File: config.mk
export PLATFORM = asap7
export DESIGN_NAME = imem_loader
export DESIGN_NICKNAME = d
export VERILOG_FILES = /design/src/rtl/imem_loader.sv
export SDC_FILE = /design/constraint.sdc
export NUM_CORES = 1
export LEC_CHECK = 0
export ABC_CLOCK_PERIOD_IN_PS = 370
export BUFFER_PORTS_ARGS = -buffer_cell BUFx4_ASAP7_75t_R
export CORE_MARGIN = 2
export CORE_UTILIZATION = 35
export CORNER = TC
export CTS_CLUSTER_SIZE = 14
export DETAILED_ROUTE_END_ITERATION = 16
export PLACE_DENSITY = 0.6
export SYNTH_ARGS = -nofsm -noshare
export SYNTH_HDL_FRONTEND = slang
export SYNTH_SLANG_ARGS = --single-unit
File: constraint.sdc
# times in ps, capacitances in fF
create_clock -name clk -period 370 [get_ports clk]
set_clock_uncertainty 15 [all_clocks]
set_input_delay 55.5 -clock clk [delete_from_list [all_inputs] [get_ports clk]]
set_output_delay 55.5 -clock clk [all_outputs]
set_load 2 [all_outputs]
File: src/rtl/imem_loader.sv
// Boot-time instruction-memory loader: turns a counted big-endian byte stream
// into one-cycle word writes for the core's init port, holding the core in init mode.
module imem_loader #(
   parameter int MAX_WORDS = 4096,
   parameter int ADDR_W    = 12
) (
   input  logic              clk,
   input  logic              reset,
   input  logic              in_valid,
   input  logic [7:0]        in_data,
   output logic              in_ready,
   input  logic              reload,
   output logic              init_mode,
   output logic              write_enable,
   output logic [ADDR_W-1:0] init_address,
   output logic [31:0]       init_instruction,
   output logic [ADDR_W:0]   words_written,
   output logic              done,
   output logic              error
);

   typedef enum logic [2:0] {
      S_HDR_HI,
      S_HDR_LO,
      S_DATA,
      S_WRITE,
      S_DONE,
      S_ERR
   } state_t;

   localparam logic [16:0]   MAX_N   = 17'(MAX_WORDS);
   localparam logic [ADDR_W:0] W_ONE = {{ADDR_W{1'b0}}, 1'b1};

   state_t            state, state_nxt;
   logic [7:0]        hdr_hi;
   logic [15:0]       count_n;
   logic [1:0]        byte_idx;
   logic [31:0]       word;
   logic [ADDR_W:0]   wcount;
   logic              accept;
   logic [15:0]       hdr_n;
   logic              last_word;

   assign accept    = in_valid & in_ready;
   assign hdr_n     = {hdr_hi, in_data};
   // Widen both sides so the final-word test never wraps, even when N == MAX_WORDS.
   assign last_word = (17'(wcount) + 17'd1) == {1'b0, count_n};

   assign init_address     = wcount[ADDR_W-1:0];
   assign init_instruction = word;
   assign words_written    = wcount;

   always_ff @(posedge clk) begin
      if (reset) state <= S_HDR_HI;
      else       state <= state_nxt;
   end

   always_comb begin
      state_nxt    = state;
      in_ready     = 1'b0;
      write_enable = 1'b0;
      init_mode    = 1'b1;
      done         = 1'b0;
      error        = 1'b0;
      case (state)
         S_HDR_HI: begin
            in_ready = ~reset;
            if (accept) state_nxt = S_HDR_LO;
         end
         S_HDR_LO: begin
            in_ready = ~reset;
            if (accept) begin
               if (hdr_n == 16'd0)             state_nxt = S_DONE;
               else if ({1'b0, hdr_n} > MAX_N) state_nxt = S_ERR;
               else                            state_nxt = S_DATA;
            end
         end
         S_DATA: begin
            in_ready = ~reset;
            if (accept && byte_idx == 2'd3) state_nxt = S_WRITE;
         end
         S_WRITE: begin
            write_enable = 1'b1;
            state_nxt    = last_word ? S_DONE : S_DATA;
         end
         S_DONE: begin
            init_mode = 1'b0;
            done      = 1'b1;
            if (reload) state_nxt = S_HDR_HI;
         end
         S_ERR: begin
            error = 1'b1;
            if (reload) state_nxt = S_HDR_HI;
         end
         default: state_nxt = S_HDR_HI;
      endcase
   end

   always_ff @(posedge clk) begin
      if (reset) begin
         hdr_hi   <= '0;
         count_n  <= '0;
         byte_idx <= '0;
         word     <= '0;
         wcount   <= '0;
      end else begin
         case (state)
            S_HDR_HI: if (accept) hdr_hi <= in_data;
            S_HDR_LO: begin
               if (accept) begin
                  count_n  <= hdr_n;
                  byte_idx <= '0;
               end
            end
            S_DATA: begin
               if (accept) begin
                  word     <= {word[23:0], in_data};
                  byte_idx <= byte_idx + 2'd1;
               end
            end
            S_WRITE: wcount <= wcount + W_ONE;
            S_DONE, S_ERR: begin
               if (reload) begin
                  wcount   <= '0;
                  byte_idx <= '0;
               end
            end
            default: ;
         endcase
      end
   end

   a_we_single: assert property (@(posedge clk) disable iff (reset)
      write_enable |=> !write_enable);
   a_ready_idle: assert property (@(posedge clk)
      (write_enable || done || error) |-> !in_ready);

endmodule

# Yosys cells after proc, flatten, opt, wreduce, memory -nomap -nowiden
# Index checks and enable logic that the tools add are counted.
totals:
  ff_bits: 74
  out_inout_bits: 62
classes:
  add_sub_neg: 3
  n_lt_le_gt_ge: 1
  n_eq_ne: 12
  muxes: 19
  bitwise: 2
  reduce_logical: 13
op_table:
  columns: ["op", "count"]
  rows:
  - ["$pmux 13 s2", 1]
  - ["$mux 3", 7]
  - ["$eq 14x16->1", 1]
  - ["$gt 16x13->1 const B", 1]
  - ["$logic_not 16->1", 1]
  - ["$pmux 3 s5", 1]
  - ["$add 13x1->14 const B", 1]
  - ["$add 13x1->13 const B", 1]
  - ["$mux 13", 1]
  - ["$ne 2x2->1 const B", 4]
  - ["$reduce_and 2->1", 4]
  - ["$reduce_and 4->1", 2]
  - ["$eq 3x2->1 const B", 2]
  - ["$eq 3x3->1 const B", 2]
  - ["$mux 2", 3]
  - ["$pmux 2 s3", 1]
  - ["$mux 1", 5]
  - ["$eq 3x1->1 const B", 1]
  - ["$logic_not 3->1", 1]
  - ["$reduce_bool 3->1", 1]
  - ["$reduce_or 3->1", 1]
  - ["$add 2x1->2 const B", 1]
  - ["$eq 2x2->1 const B", 1]
  - ["$ne 2x1->1 const B", 1]
  - ["5 further kinds", 5]

# Logic depth before layout (Yosys ltp)
# Gate-level depths: netlist of the first run.
logic_depth:
  ltp_word: 7
  depth_mapped: 9

# Worst setup path after synthesis of the first run
# No wires, ideal clock.
synth_path:
  path_kind: "reg-to-reg"
  start: "register wcount[3], in the netlist words_written[3]"
  end: "register state[2]"
  setup_ps: 17.3
  arrival_ps: 340.8
  t_required_ps: 337.7
  slack_ps: -3.1
  path_stages_with_launch: 8
  synth_period_minus_slack_ps: 373.1
  path_cell_list: "DFFHQNx1 OR5x1 OR4x1 OR3x1 XNOR2x2 AND4x1 AND4x1 AO21x2"
synth_between:
  elab_chain_cells: 4
synth_lines:
  columns: ["item", "line", "source"]
  rows:
  - ["start: declaration", "39", "logic [ADDR_W:0] wcount;"]
  - ["start signal: assignment", "121", "S_WRITE: wcount <= wcount + W_ONE;"]
  - ["$add 13x1->14", "47", "assign last_word = (17'(wcount) + 17'd1) == {1'b0, count_n};"]
  - ["$eq 14x16->1", "47", null]
  - ["$mux 3", "84", "state_nxt = last_word ? S_DONE : S_DATA;"]
  - ["$pmux 3 s5", "65", "case (state)"]
  - ["end signal: assignment", "55", "else state <= state_nxt;"]
  - ["end: declaration", "34", "state_t state, state_nxt;"]
# No other way between the ends.
# A chain may end at the register's enable or synchronous reset.

# Worst setup path after layout of the first run
layout_path:
  start: "register wcount[1], in the netlist words_written[1]"
  end: "register state[2]"
# The elaborated chain is that of the path after synthesis.

==> impl_metrics.ini, run 1 <==
[floorplanning]
io_pins = 74
die_h_um = 16.4
coreArea_sq_um = 150
initial_utilization = 0.360
core.rowCount = 45
die_w_um = 16.4
die-area_sq_um = 270

[finish]
fin_nets = 515
n_fill_cell = 792
fin_cells = 598
drive_above_1_share = 0.451
ff_latch_area_sq_um = 21.6
diodes = 0
multi_input_area_sq_um = 26.8
area_growth_pct = 22.5

[grt]
grt_usage = 0.0541
grt_start_max_net_pins = 34
grt_pass1_wl_um = 1860
grt_pass1_vias = 3690
grt-ovfl-total = 0

[sta]
hold_slack_ps = 8.11
fin_crit_ps = 360
setup_viol = 0
rsz0062_at_grt = false
maxSlewHeadroom = 0.577
slew_viol_final = 0
worst-slew-pin-transition_ps = 135
hold_violations = 0
post-route-period-util = 0.973
timing.fmax_ghz = 2.78

[route]
drtIter0Drc = 117
wl_per_cell_um = 1.97
wl_m3_um = 577
vias_per_cell = 6.60
wl_m2_um = 468
routed_wl_um = 1180
vias = 3947
wl_m4_um = 67
drtAntennaViolNets = 0
firstDrtPassIters = 3
drc = 0

[setup_path]
path_common_cell = AND4x1
crit_path_max_fanout = 7
critPathTopFamily = simple AND/OR/NAND/NOR gates
crit_arrival_ps = 399
path_buf_inv = 0
criticalPathCategory = reg2reg
critical_path_required_ps = 409
crit_slowest_cell = OR5x1
slowest_delay_ps = 65
cp_cell_sequence = OR5x1, OR3x2, OR3x1, XNOR2x2, AND4x1, AND4x1, AO21x2
endpoint_kind = flop
startpoint_type = flop

[logic_synthesis]
synth_area_leaders = DFFHQNx1 (40%), OA211x2 (14%), NAND2x1 (9.9%), INVx1 (5.3%), BUFx2 (5.0%)
netlist_instances = 433
ys_top_cells_by_count = DFFHQNx1 (74), INVx1 (66), OA211x2 (65), NAND2x1 (61), BUFx2 (37)
async_flop_share = 0
synth_area_sq_um = 54.1
ys_warn_count = 1
synth_ff_type = DFFHQNx1
netlist-cell-type-count = 28
syn_avg_cell_area_sq_um = 0.125
syn_nets = 445
yosys.area.top_type = DFFHQNx1
ys_seq_area_frac = 0.399
synth_top_area_share = 0.399
ys_ff_latch = 74
synth_most_common_cell = DFFHQNx1

[clock_network]
cts_max_path_buffers = 2
clk_latency_ps = 64
cts_made_buffers = 9
cts_tree = built
cts-root-buf = BUFx4
cts-htree-levels = 3
path_clk_slew_ps = 23
cts.sinks = 74
ctsHoldBuffers = 0

[pwr]
ir_drop_mv = 2.95
p_per_area_mw_per_mm2 = 8330
p_leak_nw = 75.0

[outcome]
status = finished, final reports clean

[job]
maxCapViolCount = 0

[place]
hpwl_um = 904
io_buffers = 73
dp.cells = 580
gp_congestion = 0.540

[worst_hold_path]
min_path_type = in2reg
==> final cells by class <==
class,count,share of cell area
inverter,66,0.0436
clock buffer,16,0.0407
sequential,74,0.326
multi-input combinational,255,0.404
timing repair buffer,97,0.146
tap,90,0.0396
==> report_power, final <==
part	switching (mW)	total (mW)	internal (mW)
Combinational	0.0326	0.0654	0.0328
Sequential	0.00771	0.255	0.247
Clock	0.0862	0.232	0.145
Total	0.126	0.552	0.425
==> metrics by stage <==
step | utilization | total power [mW] | cell area, sq um | worst slack [ps] | setup TNS [ps]
detailed placement | 0.422 | 0.330 | 63.3 | 3.89 | 0
global route | 0.441 | 0.565 | 66.2 | 1.67 | 0
floorplan | - | 0.317 | 54.1 | -3.11 | -3.11
global placement | 0.422 | 0.330 | 63.3 | 10.8 | 0
CTS | 0.439 | 0.555 | 66.0 | 6.46 | 0
finish | 0.441 | 0.552 | 66.2 | 9.91 | 0
==> logic make-up (layout without fill, tap and decap cells) <==
family | after synthesis | in the layout | synth area share
buffers and inverters | 104 | 179 | 0.106
AND/OR/NAND/NOR | 132 | 132 | 0.220
XOR/XNOR | 20 | 20 | 0.0593
flip-flops | 74 | 74 | 0.399
AO/OA/AOI/OAI | 103 | 103 | 0.216
==> timing repair <==
action,CTS,global route
setup buffers,0,2
setup endpoints to repair,0,1
resized for setup,0,0
==> state kept, by name, indices dropped and copies added (netlist names) <==
signal / cells
words_written: 13
byte_idx: 2
init_instruction: 32
hdr_hi: 8
state: 3
count_n: 16
==> placed cells by master (no fill, tap or decap), drive strengths merged, types with 4 or more instances in the layout <==
| cell type | count |
|---|---|
| OR4 | 5 |
| OA21 | 9 |
| NOR2 | 12 |
| AO21 | 13 |
| NAND2 | 61 |
| AND2 | 7 |
| DFFHQN | 74 |
| INV | 66 |
| OR2 | 13 |
| AND3 | 11 |
| BUF | 113 |
| AOI21 | 7 |
| XNOR2 | 16 |
| XOR2 | 4 |
| OA211 | 65 |
| AND4 | 4 |
| OR3 | 14 |
==> worst paths after layout <==
| path | cells past startpoint | startpoint | endpoint | slack (ps) |
|---|---|---|---|---|
| max reg2reg | 7 | words_written[1] | state[2] | 10 |
| max | 7 | words_written[1] | state[2] | 10 |
| min | 2 | reset | words_written[1] | 8 |
| min reg2reg | 2 | init_instruction[26] | init_instruction[26] | 61 |
==> per-layer routing <==
layer	global-route usage	part of all wire
M7	0	0
M6	0	0
M5	0.0234	0.057
M4	0.0164	0.057
M3	0.109	0.49
M2	0.114	0.40
==> worst register-to-register path, stage by stage, from the launching register on <==
cell	delay, ps
DFFHQNx1	56
OR5x1	65
OR3x2	52
OR3x1	38
XNOR2x2	31
AND4x1	28
AND4x1	40
AO21x2	26
Note: power is estimated with default switching activity, not from simulation.
==> inputs of run 2 (changes only) <==
- ABC_AREA: not set -> 1
- CORE_ASPECT_RATIO: not set -> 2
- MAX_ROUTING_LAYER: not set -> M5
- PLACE_DENSITY: 0.6 -> 0.59
==> run 2 against run 1 <==
Against the previous run: sequential power grew 21%; cell count grew 14%; via count grew 0.53%; routed wire length grew 4.2%; die area grew 7.5%; highest routed layer unchanged.
==> impl_metrics.ini, run 2 <==
[outcome]
status = finished, final reports clean

[pwr]
p_per_area_mw_per_mm2 = 10300
ir_drop_mv = 2.75
p_leak_nw = 71.3

[logic_synthesis]
ys_warn_count = 1
synth_top_area_share = 0.373
synth_ff_type = DFFHQNx1
netlist-cell-type-count = 25
netlist_instances = 490
ys_seq_area_frac = 0.373
yosys.area.top_type = DFFHQNx1
syn_avg_cell_area_sq_um = 0.118
synth_most_common_cell = INVx1
syn_nets = 502
ys_ff_latch = 74
async_flop_share = 0
synth_area_sq_um = 57.8
ys_top_cells_by_count = INVx1 (103), DFFHQNx1 (74), OA21x2 (69), NAND2x1 (46), BUFx2 (28)
synth_area_leaders = DFFHQNx1 (37%), OA21x2 (12%), INVx1 (7.8%), NAND2x1 (7.0%), OA211x2 (5.0%)

[clock_network]
cts.sinks = 74
cts-root-buf = BUFx4
ctsHoldBuffers = 0
cts-htree-levels = 3
cts_max_path_buffers = 2
path_clk_slew_ps = 23
cts_tree = built
clk_latency_ps = 63
post-cts-setup-buffers = 0
cts_made_buffers = 9
cts_resized = 0

[floorplanning]
core.rowCount = 66
die-area_sq_um = 290
die_w_um = 13.1
io_pins = 74
die_h_um = 22.2
coreArea_sq_um = 161
initial_utilization = 0.360

[finish]
drive_above_1_share = 0.411
diodes = 0
final_util = 0.429
n_fill_cell = 873
final_cell_area_sq_um = 68.9
layout_commonest_cell = INVx1
largest_reg_flops = 32
area_growth_pct = 19.3
mostFrequentLayoutCells = INVx1 (102), BUFx4 (82), DFFHQNx1 (74)
fin_nets = 558

[worst_hold_path]
min_path_type = in2reg
hold_start = reset

[sta]
setup_viol = 0
hold_violations = 0
worst-slew-pin-transition_ps = 175
tns_ps = 0
setup_slack_ps = 17.1
maxSlewHeadroom = 0.452
fin_crit_ps = 353
rsz0062_at_grt = false
slew_viol_final = 0
timing.fmax_ghz = 2.83
hold_slack_ps = 10.7
post-route-period-util = 0.954

[grt]
grt_start_max_net_pins = 71
grt_pass1_vias = 3892
grt_usage = 0.0680
grt_pass1_wl_um = 1910
grt-ovfl-total = 0

[setup_path]
startpoint_type = flop
startpoint = words_written[0]
r2r-start = words_written[0]
criticalPathCategory = reg2reg
slowest_delay_ps = 75
crit_slowest_cell = DFFHQNx1
crit_path_max_fanout = 9
endpoint_kind = flop
critical_path_required_ps = 405
crit_arrival_ps = 388
cp_cell_sequence = NOR2x2, NAND2x2, NOR2x2, AO21x1, AO21x1, INVx1, NOR3x1, NAND2x1, OAI21x1, AOI21x1

[route]
vias_per_cell = 5.82
routed_wl_um = 1230
vias = 3968
wl_m4_um = 112
drtAntennaViolNets = 0
wl_m2_um = 409
drc = 0
wl_per_cell_um = 1.80
wl_m3_um = 664
drtIter0Drc = 95
firstDrtPassIters = 4

[place]
gp_congestion = 0.644
pre_cts_slack_ps = 16.8
hpwl_um = 973
placed_cell_area_sq_um = 67.0
io_buffers = 73

[job]
maxCapViolCount = 0
==> run 2: cell types whose count changed in the layout (fill, tap and decap cells not counted), sizes merged, moves of 15 or more <==
cell   delta
INV      +38
OA21     +60
BUF      -20
OA211    -40
XNOR2    -16
NOR2     +15
AND2     +16
==> run 2: power by group <==
part | leakage (nW) | internal (mW) | total, mW | switching (mW)
clock network | 2.51 | 0.0968 | 0.177 | 0.0801
logic | 52.5 | 0.109 | 0.226 | 0.118
registers | 16.3 | 0.286 | 0.309 | 0.0227
total | 71.3 | 0.491 | 0.712 | 0.220
==> run 2: final timing paths <==
check / endpoint / slack (ps) / cells past startpoint
setup / recovery: state[1] / 17 / 10
hold reg to reg: init_instruction[26] / 53 / 2
setup reg to reg: state[1] / 17 / 10
hold / removal: byte_idx[0] / 11 / 3
==> run 2: kinds of logic (layout without fill, tap and decap cells) <==
family          after synthesis  count (layout)  synth area share
buf+inv                     137             197             0.123
flops                        74              74             0.373
xor+xnor                     11              11            0.0310
compound gates              139             139             0.258
simple gates                129             129             0.215
==> run 2: stage by stage <==
step	cells	total power, mW
final	682	0.712
after global routing	682	0.737
after CTS	682	0.718
after detailed placement	667	0.547
after global placement	667	0.546
after floorplan	490	0.503
==> run 2: critical path: cells and delay by family (launching register included) <==
family / cells / cell delay (ps)
AOI/OAI and AO/OA: 4 / 92
buffers and inverters: 1 / 15
DFF: 1 / 75
and+or+nand+nor: 5 / 138
==> run 2: final cells by class <==
cell class | count | area [sq um] | share of cell area
multi-input combinational | 279 | 29.1 | 0.422
sequential | 74 | 21.6 | 0.313
timing repair buffer | 78 | 7.89 | 0.114
inverter | 104 | 4.58 | 0.0664
tap | 132 | 3.85 | 0.0558
clock buffer | 15 | 1.94 | 0.0281
==> run 2: per-layer routing <==
metal	part of all wire	up-vias	global-route usage
M1	-	1668	-
M2	0.33	2102	0.0904
M3	0.54	160	0.117
M4	0.091	38	0.0262
M5	0.037	0	0.0185
M6	0	0	-
M7	0	-	-
==> inputs of run 3 (changes only) <==
- ABC_AREA: 1 -> not set
- ABC_CLOCK_PERIOD_IN_PS: 370 -> 420
- PLACE_DENSITY: 0.59 -> 0.58
- clock period: 370 -> 420 ps (I/O delays scaled with it)
==> run 3 against run 2 <==
Against the previous run: worst hold slack gained 5.3 ps; critical endpoint is now state[2]; sequential power decreased by 28%; critical path depth fell by 3; count of clock-buffer cells in the layout shrank 2; critical path type unchanged; core utilization increased by 0.65 points; global-route usage grew 0.13 points; total power shrank 38%.
==> impl_metrics.ini, run 3 (synthesis results as in run 1) <==
[outcome]
status = finished, final reports clean

[clock_network]
clk_latency_ps = 64
cts.sinks = 74
post-cts-setup-buffers = 0
ctsHoldBuffers = 0
cts-htree-levels = 3
cts-root-buf = BUFx4
cts_made_buffers = 9
cts_max_path_buffers = 2
cts_resized = 0
cts_tree = built
path_clk_slew_ps = 26

[route]
drc = 0
drtIter0Drc = 116
drtAntennaViolNets = 0
routed_wl_um = 1210
vias = 3824
vias_per_cell = 6.14
firstDrtPassIters = 4
wl_per_cell_um = 1.95

[floorplanning]
die_h_um = 21.6
die-area_sq_um = 276
io_pins = 74
die_w_um = 12.8
initial_utilization = 0.360
core.rowCount = 64
coreArea_sq_um = 150

[sta]
rsz0062_at_grt = false
fin_crit_ps = 381
tns_ps = 0
slew_viol_final = 0
maxSlewHeadroom = 0.492
timing.fmax_ghz = 2.63
setup_viol = 0
worst-slew-pin-transition_ps = 162
post-route-period-util = 0.906
hold_violations = 0

[grt]
grt_usage = 0.0694
grt_pass1_vias = 3594
grt_start_max_net_pins = 66
grt_pass1_wl_um = 1860
grt-ovfl-total = 0

[setup_path]
path_common_cell = AND4x1
crit_slowest_cell = OR5x1
worstRegToRegCells = 7
endpoint_kind = flop
crit_path_max_fanout = 7
path_buf_inv = 0
reg2reg_to = state[2]
slowest_delay_ps = 68
crit_arrival_ps = 417
startpoint_type = flop
critPathTopFamily = simple AND/OR/NAND/NOR gates
cp_cell_sequence = OR5x1, OR3x2, OR3x1, XNOR2x2, AND4x1, AND4x1, AO21x2
critical_path_required_ps = 457
rrSetupSlack_ps = 39
criticalPathCategory = reg2reg
r2r-start = words_written[4]

[finish]
fin_nets = 502
largest_reg_flops = 32
diodes = 0
area_growth_pct = 21.0
multi_input_area_sq_um = 26.8
mostFrequentLayoutCells = BUFx4 (82), DFFHQNx1 (74), INVx1 (66)
ff_latch_area_sq_um = 21.6
n_fill_cell = 758
drive_above_1_share = 0.436
layout_commonest_cell = BUFx4

[pwr]
ir_drop_mv = 3.03
p_total_mw = 0.444
p_leak_nw = 70.9
p_per_area_mw_per_mm2 = 6780

[place]
gp_congestion = 0.620
hpwl_um = 949
io_buffers = 73

[worst_hold_path]
min_path_type = in2reg
hold_end = words_written[8]
hold_depth = 2
hold_start = reset

[job]
maxCapViolCount = 0
run 3: where the power goes:
| group | leakage, nW | switching, mW | internal, mW |
|---|---|---|---|
| sequential | 16.2 | 0.00648 | 0.217 |
| clock | 2.71 | 0.0792 | 0.0834 |
| combinational | 51.9 | 0.0287 | 0.0286 |
run 3: layout make-up:
type	instances	share of cell area
Clock buffer	13	0.0267
Sequential cell	74	0.330
Tap cell	128	0.0570
Inverter	66	0.0441
Multi-Input combinational cell	255	0.409
Timing Repair Buffer	84	0.129
Clock inverter	3	0.00490
run 3: worst max-delay path by stage:
stage                startpoint       end  slack (ps)  depth (start not counted)
6_report       words_written[4]  state[2]          39                          7
5_1_grt        words_written[4]  state[2]          29                          7
4_1_cts        words_written[4]  state[2]          37                          7
3_5_place_dp   words_written[4]  state[2]          36                          7
3_3_place_gp   words_written[2]  state[2]          39                          7
2_1_floorplan  words_written[3]  state[2]          47                          7
run 3: layer usage:
layer,track usage,vias to the layer above,routed length [um]
M1,-,1546,-
M2,0.0971,2062,418
M3,0.118,173,648
M4,0.0229,43,98
M5,0.0190,0,48
M6,-,0,0
M7,-,-,0
run 3: stage by stage:
stage / utilization / instances / cell area (sq um) / hold slack [ps] / setup WS (ps)
6_report: 0.436 / 623 / 65.4 / 16.0 / 39.5
5_1_grt: 0.436 / 623 / 65.4 / 12.7 / 28.7
3_3_place_gp: 0.422 / 607 / 63.4 / 60.2 / 39.4
4_1_cts: 0.436 / 623 / 65.4 / 12.3 / 36.8
2_1_floorplan: - / 433 / 54.1 / 58.4 / 46.9
3_5_place_dp: 0.422 / 607 / 63.4 / 60.6 / 35.7
